File: src/rtl/snake_body.sv
// snake_body: snake segment store with wall/self collision and occupancy query.
// Optional feature macro: SNAKE_WRAP_EN (toroidal grid, no wall death).
// seg[0] is the head; only seg[0..len-1] are valid.
module snake_body #(
    parameter int MAX_LEN   = 32,
    parameter int INIT_LEN  = 3,
    parameter int GRID_ROWS = 30,
    parameter int GRID_COLS = 40,
    parameter int START_X   = 15,
    parameter int START_Y   = 20
) (
    input  logic       i_Clk,
    input  logic       i_Rst,
    input  logic       i_Start,
    input  logic       i_Tick,
    input  logic [5:0] i_New_x,
    input  logic [5:0] i_New_y,
    input  logic       i_Grow,
    input  logic [5:0] i_Qry_x,
    input  logic [5:0] i_Qry_y,
    output logic [5:0] o_Head_x,
    output logic [5:0] o_Head_y,
    output logic [5:0] o_Len,
    output logic       o_Hit,
    output logic       o_Hit_Head,
    output logic       o_Dead,
    output logic       o_Running
);

    typedef enum logic [1:0] {
        ST_IDLE = 2'd0,
        ST_RUN  = 2'd1,
        ST_DEAD = 2'd2
    } state_t;

    state_t     state_r;
    state_t     state_nx_s;
    logic [5:0] seg_x_r [MAX_LEN];
    logic [5:0] seg_y_r [MAX_LEN];
    logic [5:0] len_r;
    logic       hit_r;
    logic       hit_head_r;
    logic       dead_r;
    logic       running_r;

    logic [5:0] new_x_s;
    logic [5:0] new_y_s;
    logic       wall_s;
    logic       self_s;
    logic [5:0] lim_s;
    logic       tick_s;
    logic       collide_s;
    logic       move_s;
    logic       hit_s;

    // Map the proposed head onto the grid (wrap build) or flag it as leaving the grid.
    always_comb begin
        new_x_s = i_New_x;
        new_y_s = i_New_y;
        wall_s  = 1'b0;
`ifdef SNAKE_WRAP_EN
        if (i_New_x == 6'd63) begin
            new_x_s = 6'(GRID_ROWS - 1);
        end else if (i_New_x == 6'(GRID_ROWS)) begin
            new_x_s = 6'd0;
        end else begin
            new_x_s = i_New_x;
        end
        if (i_New_y == 6'd63) begin
            new_y_s = 6'(GRID_COLS - 1);
        end else if (i_New_y == 6'(GRID_COLS)) begin
            new_y_s = 6'd0;
        end else begin
            new_y_s = i_New_y;
        end
`else
        // An upstream -1 arrives as 63 and is caught by the same compare.
        if ((i_New_x >= 6'(GRID_ROWS)) || (i_New_y >= 6'(GRID_COLS))) begin
            wall_s = 1'b1;
        end else begin
            wall_s = 1'b0;
        end
`endif
    end

    // Self collision: the tail cell is free unless the snake grows this move.
    always_comb begin
        lim_s  = i_Grow ? len_r : (len_r - 6'd1);
        self_s = 1'b0;
        for (int i = 0; i < MAX_LEN; i++) begin
            if ((6'(i) < lim_s) && (seg_x_r[i] == new_x_s) && (seg_y_r[i] == new_y_s)) begin
                self_s = 1'b1;
            end else begin
                self_s = self_s;
            end
        end
    end

    // Move qualification; a start in the same cycle drops the tick.
    always_comb begin
        tick_s    = (state_r == ST_RUN) && i_Tick && !i_Start;
        collide_s = tick_s && (wall_s || self_s);
        move_s    = tick_s && !collide_s;
    end

    // Next-state logic for IDLE / RUN / DEAD.
    always_comb begin
        state_nx_s = state_r;
        case (state_r)
            ST_IDLE: begin
                if (i_Start) state_nx_s = ST_RUN;
                else         state_nx_s = ST_IDLE;
            end
            ST_RUN: begin
                if (i_Start)        state_nx_s = ST_RUN;
                else if (collide_s) state_nx_s = ST_DEAD;
                else                state_nx_s = ST_RUN;
            end
            ST_DEAD: begin
                if (i_Start) state_nx_s = ST_RUN;
                else         state_nx_s = ST_DEAD;
            end
            default: state_nx_s = ST_IDLE;
        endcase
    end

    // Occupancy of the queried cell over the valid segments.
    always_comb begin
        hit_s = 1'b0;
        for (int i = 0; i < MAX_LEN; i++) begin
            if ((6'(i) < len_r) && (seg_x_r[i] == i_Qry_x) && (seg_y_r[i] == i_Qry_y)) begin
                hit_s = 1'b1;
            end else begin
                hit_s = hit_s;
            end
        end
    end

    // State register with registered status flags.
    always_ff @(posedge i_Clk) begin
        if (!i_Rst) begin
            state_r   <= ST_IDLE;
            dead_r    <= 1'b0;
            running_r <= 1'b0;
        end else begin
            state_r   <= state_nx_s;
            dead_r    <= (state_nx_s == ST_DEAD);
            running_r <= (state_nx_s == ST_RUN);
        end
    end

    // Segment array and length: load initial pose, or shift in the new head.
    always_ff @(posedge i_Clk) begin
        if (!i_Rst || i_Start) begin
            for (int i = 0; i < MAX_LEN; i++) begin
                if (i < INIT_LEN) begin
                    seg_x_r[i] <= 6'(START_X);
                    seg_y_r[i] <= 6'(START_Y - i);
                end else begin
                    seg_x_r[i] <= 6'd0;
                    seg_y_r[i] <= 6'd0;
                end
            end
            len_r <= 6'(INIT_LEN);
        end else if (move_s) begin
            seg_x_r[0] <= new_x_s;
            seg_y_r[0] <= new_y_s;
            for (int i = 1; i < MAX_LEN; i++) begin
                seg_x_r[i] <= seg_x_r[i-1];
                seg_y_r[i] <= seg_y_r[i-1];
            end
            // The shift already copies the old tail one slot down; growing keeps it.
            if (i_Grow && (len_r < 6'(MAX_LEN))) len_r <= len_r + 6'd1;
            else                                 len_r <= len_r;
        end else begin
            len_r <= len_r;
        end
    end

    // Registered query answers, live in every state so a frozen body still renders.
    always_ff @(posedge i_Clk) begin
        if (!i_Rst) begin
            hit_r      <= 1'b0;
            hit_head_r <= 1'b0;
        end else begin
            hit_r      <= hit_s;
            hit_head_r <= (seg_x_r[0] == i_Qry_x) && (seg_y_r[0] == i_Qry_y);
        end
    end

    assign o_Head_x   = seg_x_r[0];
    assign o_Head_y   = seg_y_r[0];
    assign o_Len      = len_r;
    assign o_Hit      = hit_r;
    assign o_Hit_Head = hit_head_r;
    assign o_Dead     = dead_r;
    assign o_Running  = running_r;

endmodule

File: config.mk
export PLATFORM = asap7
export DESIGN_NAME = snake_body
export DESIGN_NICKNAME = d
export VERILOG_FILES = /design/src/rtl/snake_body.sv
export SDC_FILE = /design/constraint.sdc
export NUM_CORES = 1
export LEC_CHECK = 0
export BUFFER_PORTS_ARGS = -buffer_cell BUFx4_ASAP7_75t_R
export CORE_UTILIZATION = 40
export CORNER = BC
export DETAILED_ROUTE_END_ITERATION = 10
export PLACE_DENSITY_LB_ADDON = 0.12
export SLEW_MARGIN = 20
export SYNTH_ARGS = -nofsm -noshare
export SYNTH_HDL_FRONTEND = slang
export SYNTH_SLANG_ARGS = --single-unit
File: constraint.sdc
# times in ps, capacitances in fF
create_clock -name i_Clk -period 510 [get_ports i_Clk]
set_input_delay 102 -clock i_Clk [delete_from_list [all_inputs] [get_ports i_Clk]]
set_output_delay 102 -clock i_Clk [all_outputs]
set_load 0.5 [all_outputs]
==> results of run 1 <==
==> area by class of cell <==
class,count,share of cell area [%]
clock inverters,6,0.111
multi-input cells,1978,63.7
inverters,50,0.541
clock buffers,36,2.38
flip-flops and latches,394,27.3
repair buffers,149,3.87
well taps,298,2.07
==> metal layers <==
metal	wire length (µm)	GRT usage, %	vias to the layer above
M7	0	0	-
M6	0	0	0
M5	205	1.37	0
M4	841	1.68	132
M3	5930	24.4	1551
M2	4930	28.8	16553
M1	-	-	9547
==> registers in the layout, indices dropped and copies added, names as in the netlist <==
name,flops
o_Hit_Head,1
o_Hit,1
o_Len,6
seg_x_r,192
seg_y_r,192
state_r,2
==> Yosys cell counts (40+ instances only) <==
cell type	n
AND4x1	72
BUFx2	202
AO21x1	65
XNOR2x2	428
OR5x1	40
INVx1	44
XOR2x2	295
OR4x1	96
AOI211x1	341
OR3x1	55
AND3x1	365
DFFHQNx1	394
==> cells in the final DEF, fill, tap and decap left out, types with 7 or more instances in the layout <==
cell / Yosys / routed
INVx1: 44 / 44
OR5x1: 40 / 40
DFFHQNx1: 394 / 394
BUFx4: 0 / 50
XNOR2x2: 428 / 428
XOR2x2: 295 / 295
AOI211x1: 341 / 341
NAND2x1: 9 / 8
OA21x2: 15 / 15
OR3x1: 55 / 55
AND5x1: 24 / 24
BUFx16f: 0 / 22
OAI21x1: 16 / 16
OAI22x1: 15 / 15
NOR2x1: 19 / 19
BUFx6f: 30 / 43
AO221x1: 13 / 13
AND4x1: 72 / 70
BUFx3: 25 / 56
AND3x1: 365 / 365
AND2x2: 15 / 15
OR4x1: 96 / 96
AO22x1: 10 / 10
OA211x2: 36 / 36
OA33x2: 7 / 7
AO21x1: 65 / 65
==> kinds of logic (layout without fill, tap and decap cells) <==
kind of cell	Yosys count	count (layout)	synth area share, %
and+or+nand+nor	708	708	16.2
AOI/OAI and AO/OA	541	541	20.1
DFF	394	394	27.6
buffers and inverters	344	241	7.94
xor gates and xnor gates	729	729	28.2
==> critical path, stage by stage, from the launching register on <==
cell,delay (ps)
DFFHQNx1,67
AND2x4,37
NAND2x1,24
OAI21x1,35
OA211x2,34
OR4x1,37
AOI211x1,13
AND4x2,31
BUFx6f,24
BUFx6f,22
AND3x1,36
AOI211x1,10
==> metrics by stage <==
step | cell area (µm²) | utilization (%) | hold WS [ps]
5_1_grt | 420 | 40.6 | 48.8
2_1_floorplan | 416 | - | 45.0
4_1_cts | 420 | 40.6 | 48.8
3_3_place_gp | 410 | 39.6 | 47.9
6_report | 420 | 40.6 | 49.0
3_5_place_dp | 410 | 39.6 | 48.4
==> power by group through the flow <==
stage | logic, mW | registers (mW) | clock network [mW]
5_1_grt | 0.465 | 1.19 | 1.06
4_1_cts | 0.450 | 1.19 | 1.03
2_1_floorplan | 0.402 | 1.23 | 0
6_report | 0.453 | 1.19 | 1.02
3_3_place_gp | 0.448 | 1.23 | 0
3_5_place_dp | 0.449 | 1.23 | 0
==> worst max path at each step <==
stage,from,end,slack [ps],cells past startpoint
final,o_Len[0]$_SDFFE_PP1P_,seg_y_r[4][19]$_SDFFCE_PP0P_,72,11
after global routing,o_Len[0]$_SDFFE_PP1P_,seg_x_r[1][10]$_SDFFCE_PN0P_,73,11
after CTS,o_Len[0]$_SDFFE_PP1P_,seg_x_r[2][14]$_SDFFCE_PN0P_,108,11
after detailed placement,i_Grow,seg_y_r[2][8]$_SDFFCE_PN0P_,42,12
after global placement,i_Grow,seg_y_r[2][13]$_SDFFCE_PN0P_,40,12
after floorplan,i_New_y[1],seg_x_r[1][4]$_SDFFCE_PN0P_,131,14
==> results.cfg, run 1 <==
[grt]
grt_pass1_wl_mm = 16.7
grt.overflow.total = 0
grtUsageTotal_pct = 11.7
grt_pass1_vias = 24070
grt_max_degree = 81

[timing]
setup_viol = 0
slew_viol_final = 0
period_share_pct = 85.9
worst_slew_pin_slew_ps = 169
period_needed_ps = 438
timing.final.ws_setup_ps = 71.8
clock.fmax_mhz = 2280
max_slew_margin_pct = 47.2
fin_tns_setup_ps = 0
rsz0062_at_grt = no
skew_ps = 10.7
finalHoldViolCount = 0

[layout]
fill_cells = 4712
diodes = 0
final-instance-count-excl-fill = 2911
drive_gt1_share_pct = 39.1
fin_nets = 2627
multi_input_area_um2 = 268
seqCellArea_um2 = 115
syn_to_final_growth_pct = 1.16

[yosys]
async_flop_share_pct = 0
synth_seq_cells = 394
syn_area_per_cell_um2 = 0.153
synth.area.top_cells = DFFHQNx1 (28%), XNOR2x2 (17%), AOI211x1 (14%)
synthFlopType = DFFHQNx1
synth_top_cell_area_share_pct = 27.6
ys_warn_count = 1
ys_seq_area_share_pct = 27.6
synth_nets = 2745
ys_types = 44
yosys.area.top_type = DFFHQNx1
netlist_instances = 2716
syn-cell-area_um2 = 416

[min_path]
whs_path_depth = 1
hp-class = register to register
hold_end = seg_x_r[7][21]$_SDFFCE_PP0P_
min_from = seg_x_r[7][21]$_SDFFCE_PP0P_

[outcome]
status = completed

[floorplan]
start_util_pct = 40.2
core-area_mm2 = 0.00103
die_w_um = 34.2
io_pins = 51
die_area_mm2 = 0.00117
rows = 119
die_h_um = 34.2

[setup_path]
end_kind = register
worst-path-max-fanout = 60
r2r_cells = 11
cp.arrival_ps = 508
path_class = register to register
worstReg2RegEnd = seg_y_r[4][19]$_SDFFCE_PP0P_
r2r-start = o_Len[0]$_SDFFE_PP1P_
required_ps = 580
critPathLaunchType = register
reg2reg_slack_ps = 72

[power]
pwr-share-clk_pct = 38.3
comb_power_share_pct = 17.0
power_mw = 2.66
switching_power_mw = 0.694
seqPwrFrac_pct = 44.7
powerDensity_mw_per_mm2 = 6340
internal-power_mw = 1.97
ir_drop_mv = 3.97
swShare_pct = 26.0
leakage_nw = 272

[cts]
ctsHoldBuffers = 0
insertion_delay_ps = 77
cts.path.max_buffers = 3
htreeDepth = 1
cts-root-buf = BUFx8
cts_post_setup_buffers_inserted = 0
cts.clk_slew.worst_paths_ps = 14
cts_resized = 0
cts_buffers = 25
cts_sinks = 394
tritoncts = done

[place]
placed_cells_incl_taps = 2869
dp_hpwl_mm = 7.75
globalplace.congestion = 0.583
pre_cts_ws_ps = 42.1
portBuffers = 50

[drt]
wl_per_cell_um = 4.09
routed_wl_mm = 11.9
drtPass1Iterations = 4
first_iter_violations = 523
drtAntennaViolNets = 0
drc = 0
viasPerCell = 9.54
vias = 27783

[flow_run]
maxCapViolCount = 0
No activity file was read; power rests on OpenSTA's default activity.
==> inputs of run 2 (changes only) <==
--- a/config.mk
+++ b/config.mk
@@ -8,6 +8,7 @@
 export BUFFER_PORTS_ARGS = -buffer_cell BUFx4_ASAP7_75t_R
 export CORE_UTILIZATION = 40
 export CORNER = BC
+export CTS_BUF_LIST = BUFx16f_ASAP7_75t_R
 export DETAILED_ROUTE_END_ITERATION = 10
 export PLACE_DENSITY_LB_ADDON = 0.12
 export SLEW_MARGIN = 20
==> run 2 against run 1 <==
  * Clock power down 6%
  * Die area unchanged
  * Non-clock buffer count stayed put
  * Critical path type is now input pin to register
==> results.cfg, run 2 (same netlist as run 1, synthesis figures left out) <==
[outcome]
status = completed

[layout]
seqCellArea_um2 = 115
layout_common_cells = XNOR2x2 (428), DFFHQNx1 (394), AND3x1 (365), AOI211x1 (341), XOR2x2 (295)
syn_to_final_growth_pct = 0.954
multi_input_area_um2 = 268
final_common_cell = XNOR2x2
fin_nets = 2627
drive_gt1_share_pct = 39.0
fill_cells = 4716
diodes = 0
design_area_um2 = 419

[timing]
rsz0062_at_grt = no
setup_viol = 0
slew_viol_final = 0
skew_ps = 9.36
period_needed_ps = 448
finalHoldViolCount = 0
clock.fmax_mhz = 2230
worst_slew_pin_slew_ps = 177
fin_tns_setup_ps = 0
max_slew_margin_pct = 44.8
period_share_pct = 87.9

[grt]
grt.overflow.total = 0
grt_max_degree = 81
grt_pass1_wl_mm = 16.7
grt_pass1_vias = 24073
grtUsageTotal_pct = 11.7

[cts]
cts-root-buf = BUFx16f
cts_post_setup_buffers_inserted = 0
cts_sinks = 394
tritoncts = done
insertion_delay_ps = 66
cts_resized = 0
cts.clk_slew.worst_paths_ps = 13
ctsHoldBuffers = 0
htreeDepth = 1
cts.path.max_buffers = 3
cts_buffers = 25

[place]
dpl-instance-area_um2 = 410
globalplace.congestion = 0.583
dp_hpwl_mm = 7.75
portBuffers = 50

[drt]
viasPerCell = 9.53
wl_per_cell_um = 4.08
vias = 27742
routed_wl_mm = 11.9
drtPass1Iterations = 4
first_iter_violations = 515
drc = 0
drtAntennaViolNets = 0

[setup_path]
critPathLaunchType = input pin
worst-path-max-fanout = 60
worstPathCellList = BUFx4, BUFx6f, XOR2x2, AND4x1, AND3x1, AO21x1, AO221x1, AOI21x1, AND4x2, BUFx6f, BUFx6f, AND3x1, AOI211x1
cp_common_cell = BUFx6f
path_class = input pin to register
cpPeakStageDelay_ps = 35
required_ps = 558
crit_slowest_cell = AND3x1
end_kind = register
cp.arrival_ps = 496
reg2reg_slack_ps = 65

[flow_run]
maxCapViolCount = 0

[floorplan]
die_h_um = 34.2
die_w_um = 34.2
io_pins = 51
rows = 119
start_util_pct = 40.2
core-area_mm2 = 0.00103
die_area_mm2 = 0.00117

[power]
ir_drop_mv = 3.93
leakage_nw = 271
powerDensity_mw_per_mm2 = 6200

[min_path]
hp-class = register to register
run 2: path summary, 6_finish.rpt:
path,endpoint,from,depth (start not counted)
worst min register to register,seg_y_r[2][15]$_SDFFCE_PN0P_,seg_y_r[2][15]$_SDFFCE_PN0P_,1
worst max-delay path,seg_y_r[4][19]$_SDFFCE_PP0P_,i_New_x[2],13
worst min-delay path,seg_y_r[2][15]$_SDFFCE_PN0P_,seg_y_r[2][15]$_SDFFCE_PN0P_,1
worst max register to register,seg_y_r[4][19]$_SDFFCE_PP0P_,o_Len[0]$_SDFFE_PP1P_,11
run 2: where the power goes:
group          switching [mW]  internal, mW  total, mW
sequential             0.0137          1.18       1.19
clock                   0.463         0.494      0.957
combinational           0.221         0.232      0.453
total                   0.698          1.90       2.60
run 2: layout make-up:
class / instances / area share (%)
clock buffer: 27 / 2.06
tap: 298 / 2.07
multi-input combinational: 1978 / 63.8
sequential: 394 / 27.4
timing repair buffer: 149 / 3.88
inverter: 50 / 0.542
clock inverter: 15 / 0.229
run 2: critical path: cells and delay by family:
family                    cells  cell delay [ps]
AOI/OAI and AO/OA             4               62
xor gates and xnor gates      1               27
and+or+nand+nor               4              106
buffers and inverters         4              103
run 2: routing by layer:
metal	vias to the layer above	wire (µm)	share of wire (%)	GRT usage, %
M2	16525	4920	41	28.8
M6	0	0	0	0
M4	130	835	7.0	1.68
M1	9547	-	-	-
M5	0	207	1.7	1.38
M3	1540	5920	50	24.4
M7	-	0	0	0
run 2: stage by stage:
step                      hold slack (ps)  total power [mW]  std cells  util [%]  worst slack, ps
after CTS                            48.8              2.60       2911      40.6              109
after global routing                 50.1              2.65       2911      40.6             72.9
after detailed placement             48.4              1.68       2869      39.6             42.1
final                                49.0              2.60       2911      40.6             61.5
after floorplan                      45.0              1.63       2716         -              131
after global placement               47.9              1.68       2869      39.6             40.2
==> inputs of run 3 (changes only) <==
--- a/config.mk
+++ b/config.mk
@@ -6,6 +6,8 @@
 export NUM_CORES = 1
 export LEC_CHECK = 0
 export BUFFER_PORTS_ARGS = -buffer_cell BUFx4_ASAP7_75t_R
+export CELL_PAD_IN_SITES_DETAIL_PLACEMENT = 2
+export CELL_PAD_IN_SITES_GLOBAL_PLACEMENT = 2
 export CORE_UTILIZATION = 40
 export CORNER = BC
 export CTS_BUF_LIST = BUFx16f_ASAP7_75t_R
==> run 3 against run 2 <==
  * Count of clock-buffer cells in the layout fell by 1
  * Non-clock buffer count rose by 10
  * Sequential share of layout area fell by 0.078 points
  * Routed wire length up 9.3%
  * Critical path depth is 1 lower
  * Hold slack worse by 0.45 ps
  * Via count up 0.83%
  * Flip-flop and latch count unchanged
  * Cell count rose by 0.21%
==> results.cfg, run 3 (same netlist as run 1, synthesis figures left out) <==
[outcome]
status = completed

[cts]
cts_buffers = 24
htreeDepth = 1
cts_post_setup_buffers_inserted = 0
cts_resized = 0
cts.clk_slew.worst_paths_ps = 22
cts_sinks = 394
insertion_delay_ps = 73
tritoncts = done
ctsHoldBuffers = 0
cts-root-buf = BUFx16f
cts.path.max_buffers = 3

[timing]
worst_slew_pin_slew_ps = 186
slew_viol_final = 0
clock.fmax_mhz = 2280
setup_viol = 0
rsz0062_at_grt = no
period_share_pct = 86.1
fin_tns_setup_ps = 0
skew_ps = 16.3
finalHoldViolCount = 0
max_slew_margin_pct = 41.8
period_needed_ps = 439

[place]
placed_cells_incl_taps = 2879
dp_hpwl_mm = 8.55
globalplace.congestion = 0.578
portBuffers = 50

[floorplan]
die_w_um = 34.2
core-area_mm2 = 0.00103
die_area_mm2 = 0.00117
rows = 119
die_h_um = 34.2
io_pins = 51
start_util_pct = 40.2

[setup_path]
r2r-start = o_Len[0]$_SDFFE_PP1P_
worst-path-max-fanout = 60
worstReg2RegEnd = seg_x_r[4][20]$_SDFFCE_PP0P_
cp_num_buf_inv = 3
startpoint = i_New_y[3]
worstPathCellList = BUFx4, BUFx6f, XOR2x2, AND4x1, AND3x1, AO221x1, OA21x2, AOI21x1, AND4x2, NAND2x2, BUFx24, AOI211x1
critPathLaunchType = input pin
required_ps = 566
reg2reg_slack_ps = 77
cpPeakStageDelay_ps = 37
r2r_cells = 10
cp_top_family = simple AND/OR/NAND/NOR gates
cp.arrival_ps = 495
end_kind = register
crit_slowest_cell = BUFx24
path_class = input pin to register

[layout]
fin_nets = 2636
final-instance-count-excl-fill = 2917
final_common_cell = XNOR2x2
drive_gt1_share_pct = 39.0
diodes = 0
syn_to_final_growth_pct = 1.24
fill_cells = 5526
layout_common_cells = XNOR2x2 (428), DFFHQNx1 (394), AND3x1 (365), AOI211x1 (341), XOR2x2 (295)

[grt]
grt_pass1_wl_mm = 18.1
grt_max_degree = 83
grt_pass1_vias = 25206
grt.overflow.total = 0
grtUsageTotal_pct = 12.7

[drt]
routed_wl_mm = 13.0
first_iter_violations = 620
vias = 27973
drtPass1Iterations = 7
drtAntennaViolNets = 0
drc = 0
viasPerCell = 9.59
wl_per_cell_um = 4.45

[power]
leakage_nw = 274
ir_drop_mv = 4.67
powerDensity_mw_per_mm2 = 6130

[min_path]
whs_path_depth = 1
hp-class = register to register
min_from = seg_x_r[7][18]$_SDFFCE_PP0P_
hold_end = seg_x_r[7][18]$_SDFFCE_PP0P_

[flow_run]
maxCapViolCount = 0
-- run 3: cell count changes in the layout (fill, tap and decap cells not counted), moves of 2 or more --
| cell | previous run | this run |
|---|---|---|
| INVx3 | 5 | 3 |
| BUFx3 | 56 | 66 |
| INVx2 | 13 | 9 |
| BUFx24 | 0 | 3 |
| BUFx6f | 43 | 40 |
| INVx1 | 46 | 49 |
-- run 3: worst max path at each step --
| stage | end | slack (ps) | depth (start not counted) |
|---|---|---|---|
| 6_report | seg_x_r[4][20]$_SDFFCE_PP0P_ | 71 | 12 |
| 5_1_grt | seg_x_r[4][22]$_SDFFCE_PP0P_ | 64 | 10 |
| 4_1_cts | seg_y_r[6][15]$_SDFFCE_PP0P_ | 107 | 11 |
| 3_5_place_dp | seg_y_r[0][20]$_SDFFCE_PN0P_ | 39 | 11 |
| 3_3_place_gp | seg_y_r[0][17]$_SDFFCE_PN0P_ | 37 | 11 |
| 2_1_floorplan | seg_x_r[1][4]$_SDFFCE_PN0P_ | 131 | 14 |
-- run 3: routing by layer --
metal,GRT usage [%],vias to the layer above,wire length (µm)
M1,-,9562,-
M2,31.0,17056,5520
M3,27.2,1233,6560
M4,1.94,122,704
M5,1.29,0,196
M6,0,0,0
M7,0,-,0
-- run 3: per-stage QoR --
step	hold slack, ps	worst slack, ps	utilization (%)	power [mW]	instance area [µm²]
3_5_place_dp	47.4	38.5	39.8	1.69	412
5_1_grt	49.9	64.2	40.7	2.63	421
6_report	48.5	71.1	40.7	2.58	421
2_1_floorplan	45.0	131	-	1.63	416
3_3_place_gp	47.6	36.8	39.8	1.68	412
4_1_cts	48.5	107	40.7	2.59	421
-- run 3: layout make-up --
class                           count  area, µm²  share of cell area, %
Tap cell                          298       8.69                   2.07
Timing Repair Buffer              159       18.0                   4.28
Inverter                           50       2.27                  0.541
Multi-Input combinational cell   1978        268                   63.6
Sequential cell                   394        115                   27.3
Clock inverter                     12      0.729                  0.173
Clock buffer                       26       8.34                   1.98
-- run 3: power breakdown --
part | switching (mW) | internal, mW | leakage [nW]
combinational | 0.227 | 0.233 | 201
clock | 0.454 | 0.475 | 8.90
sequential | 0.0141 | 1.18 | 64.1
total | 0.694 | 1.88 | 274
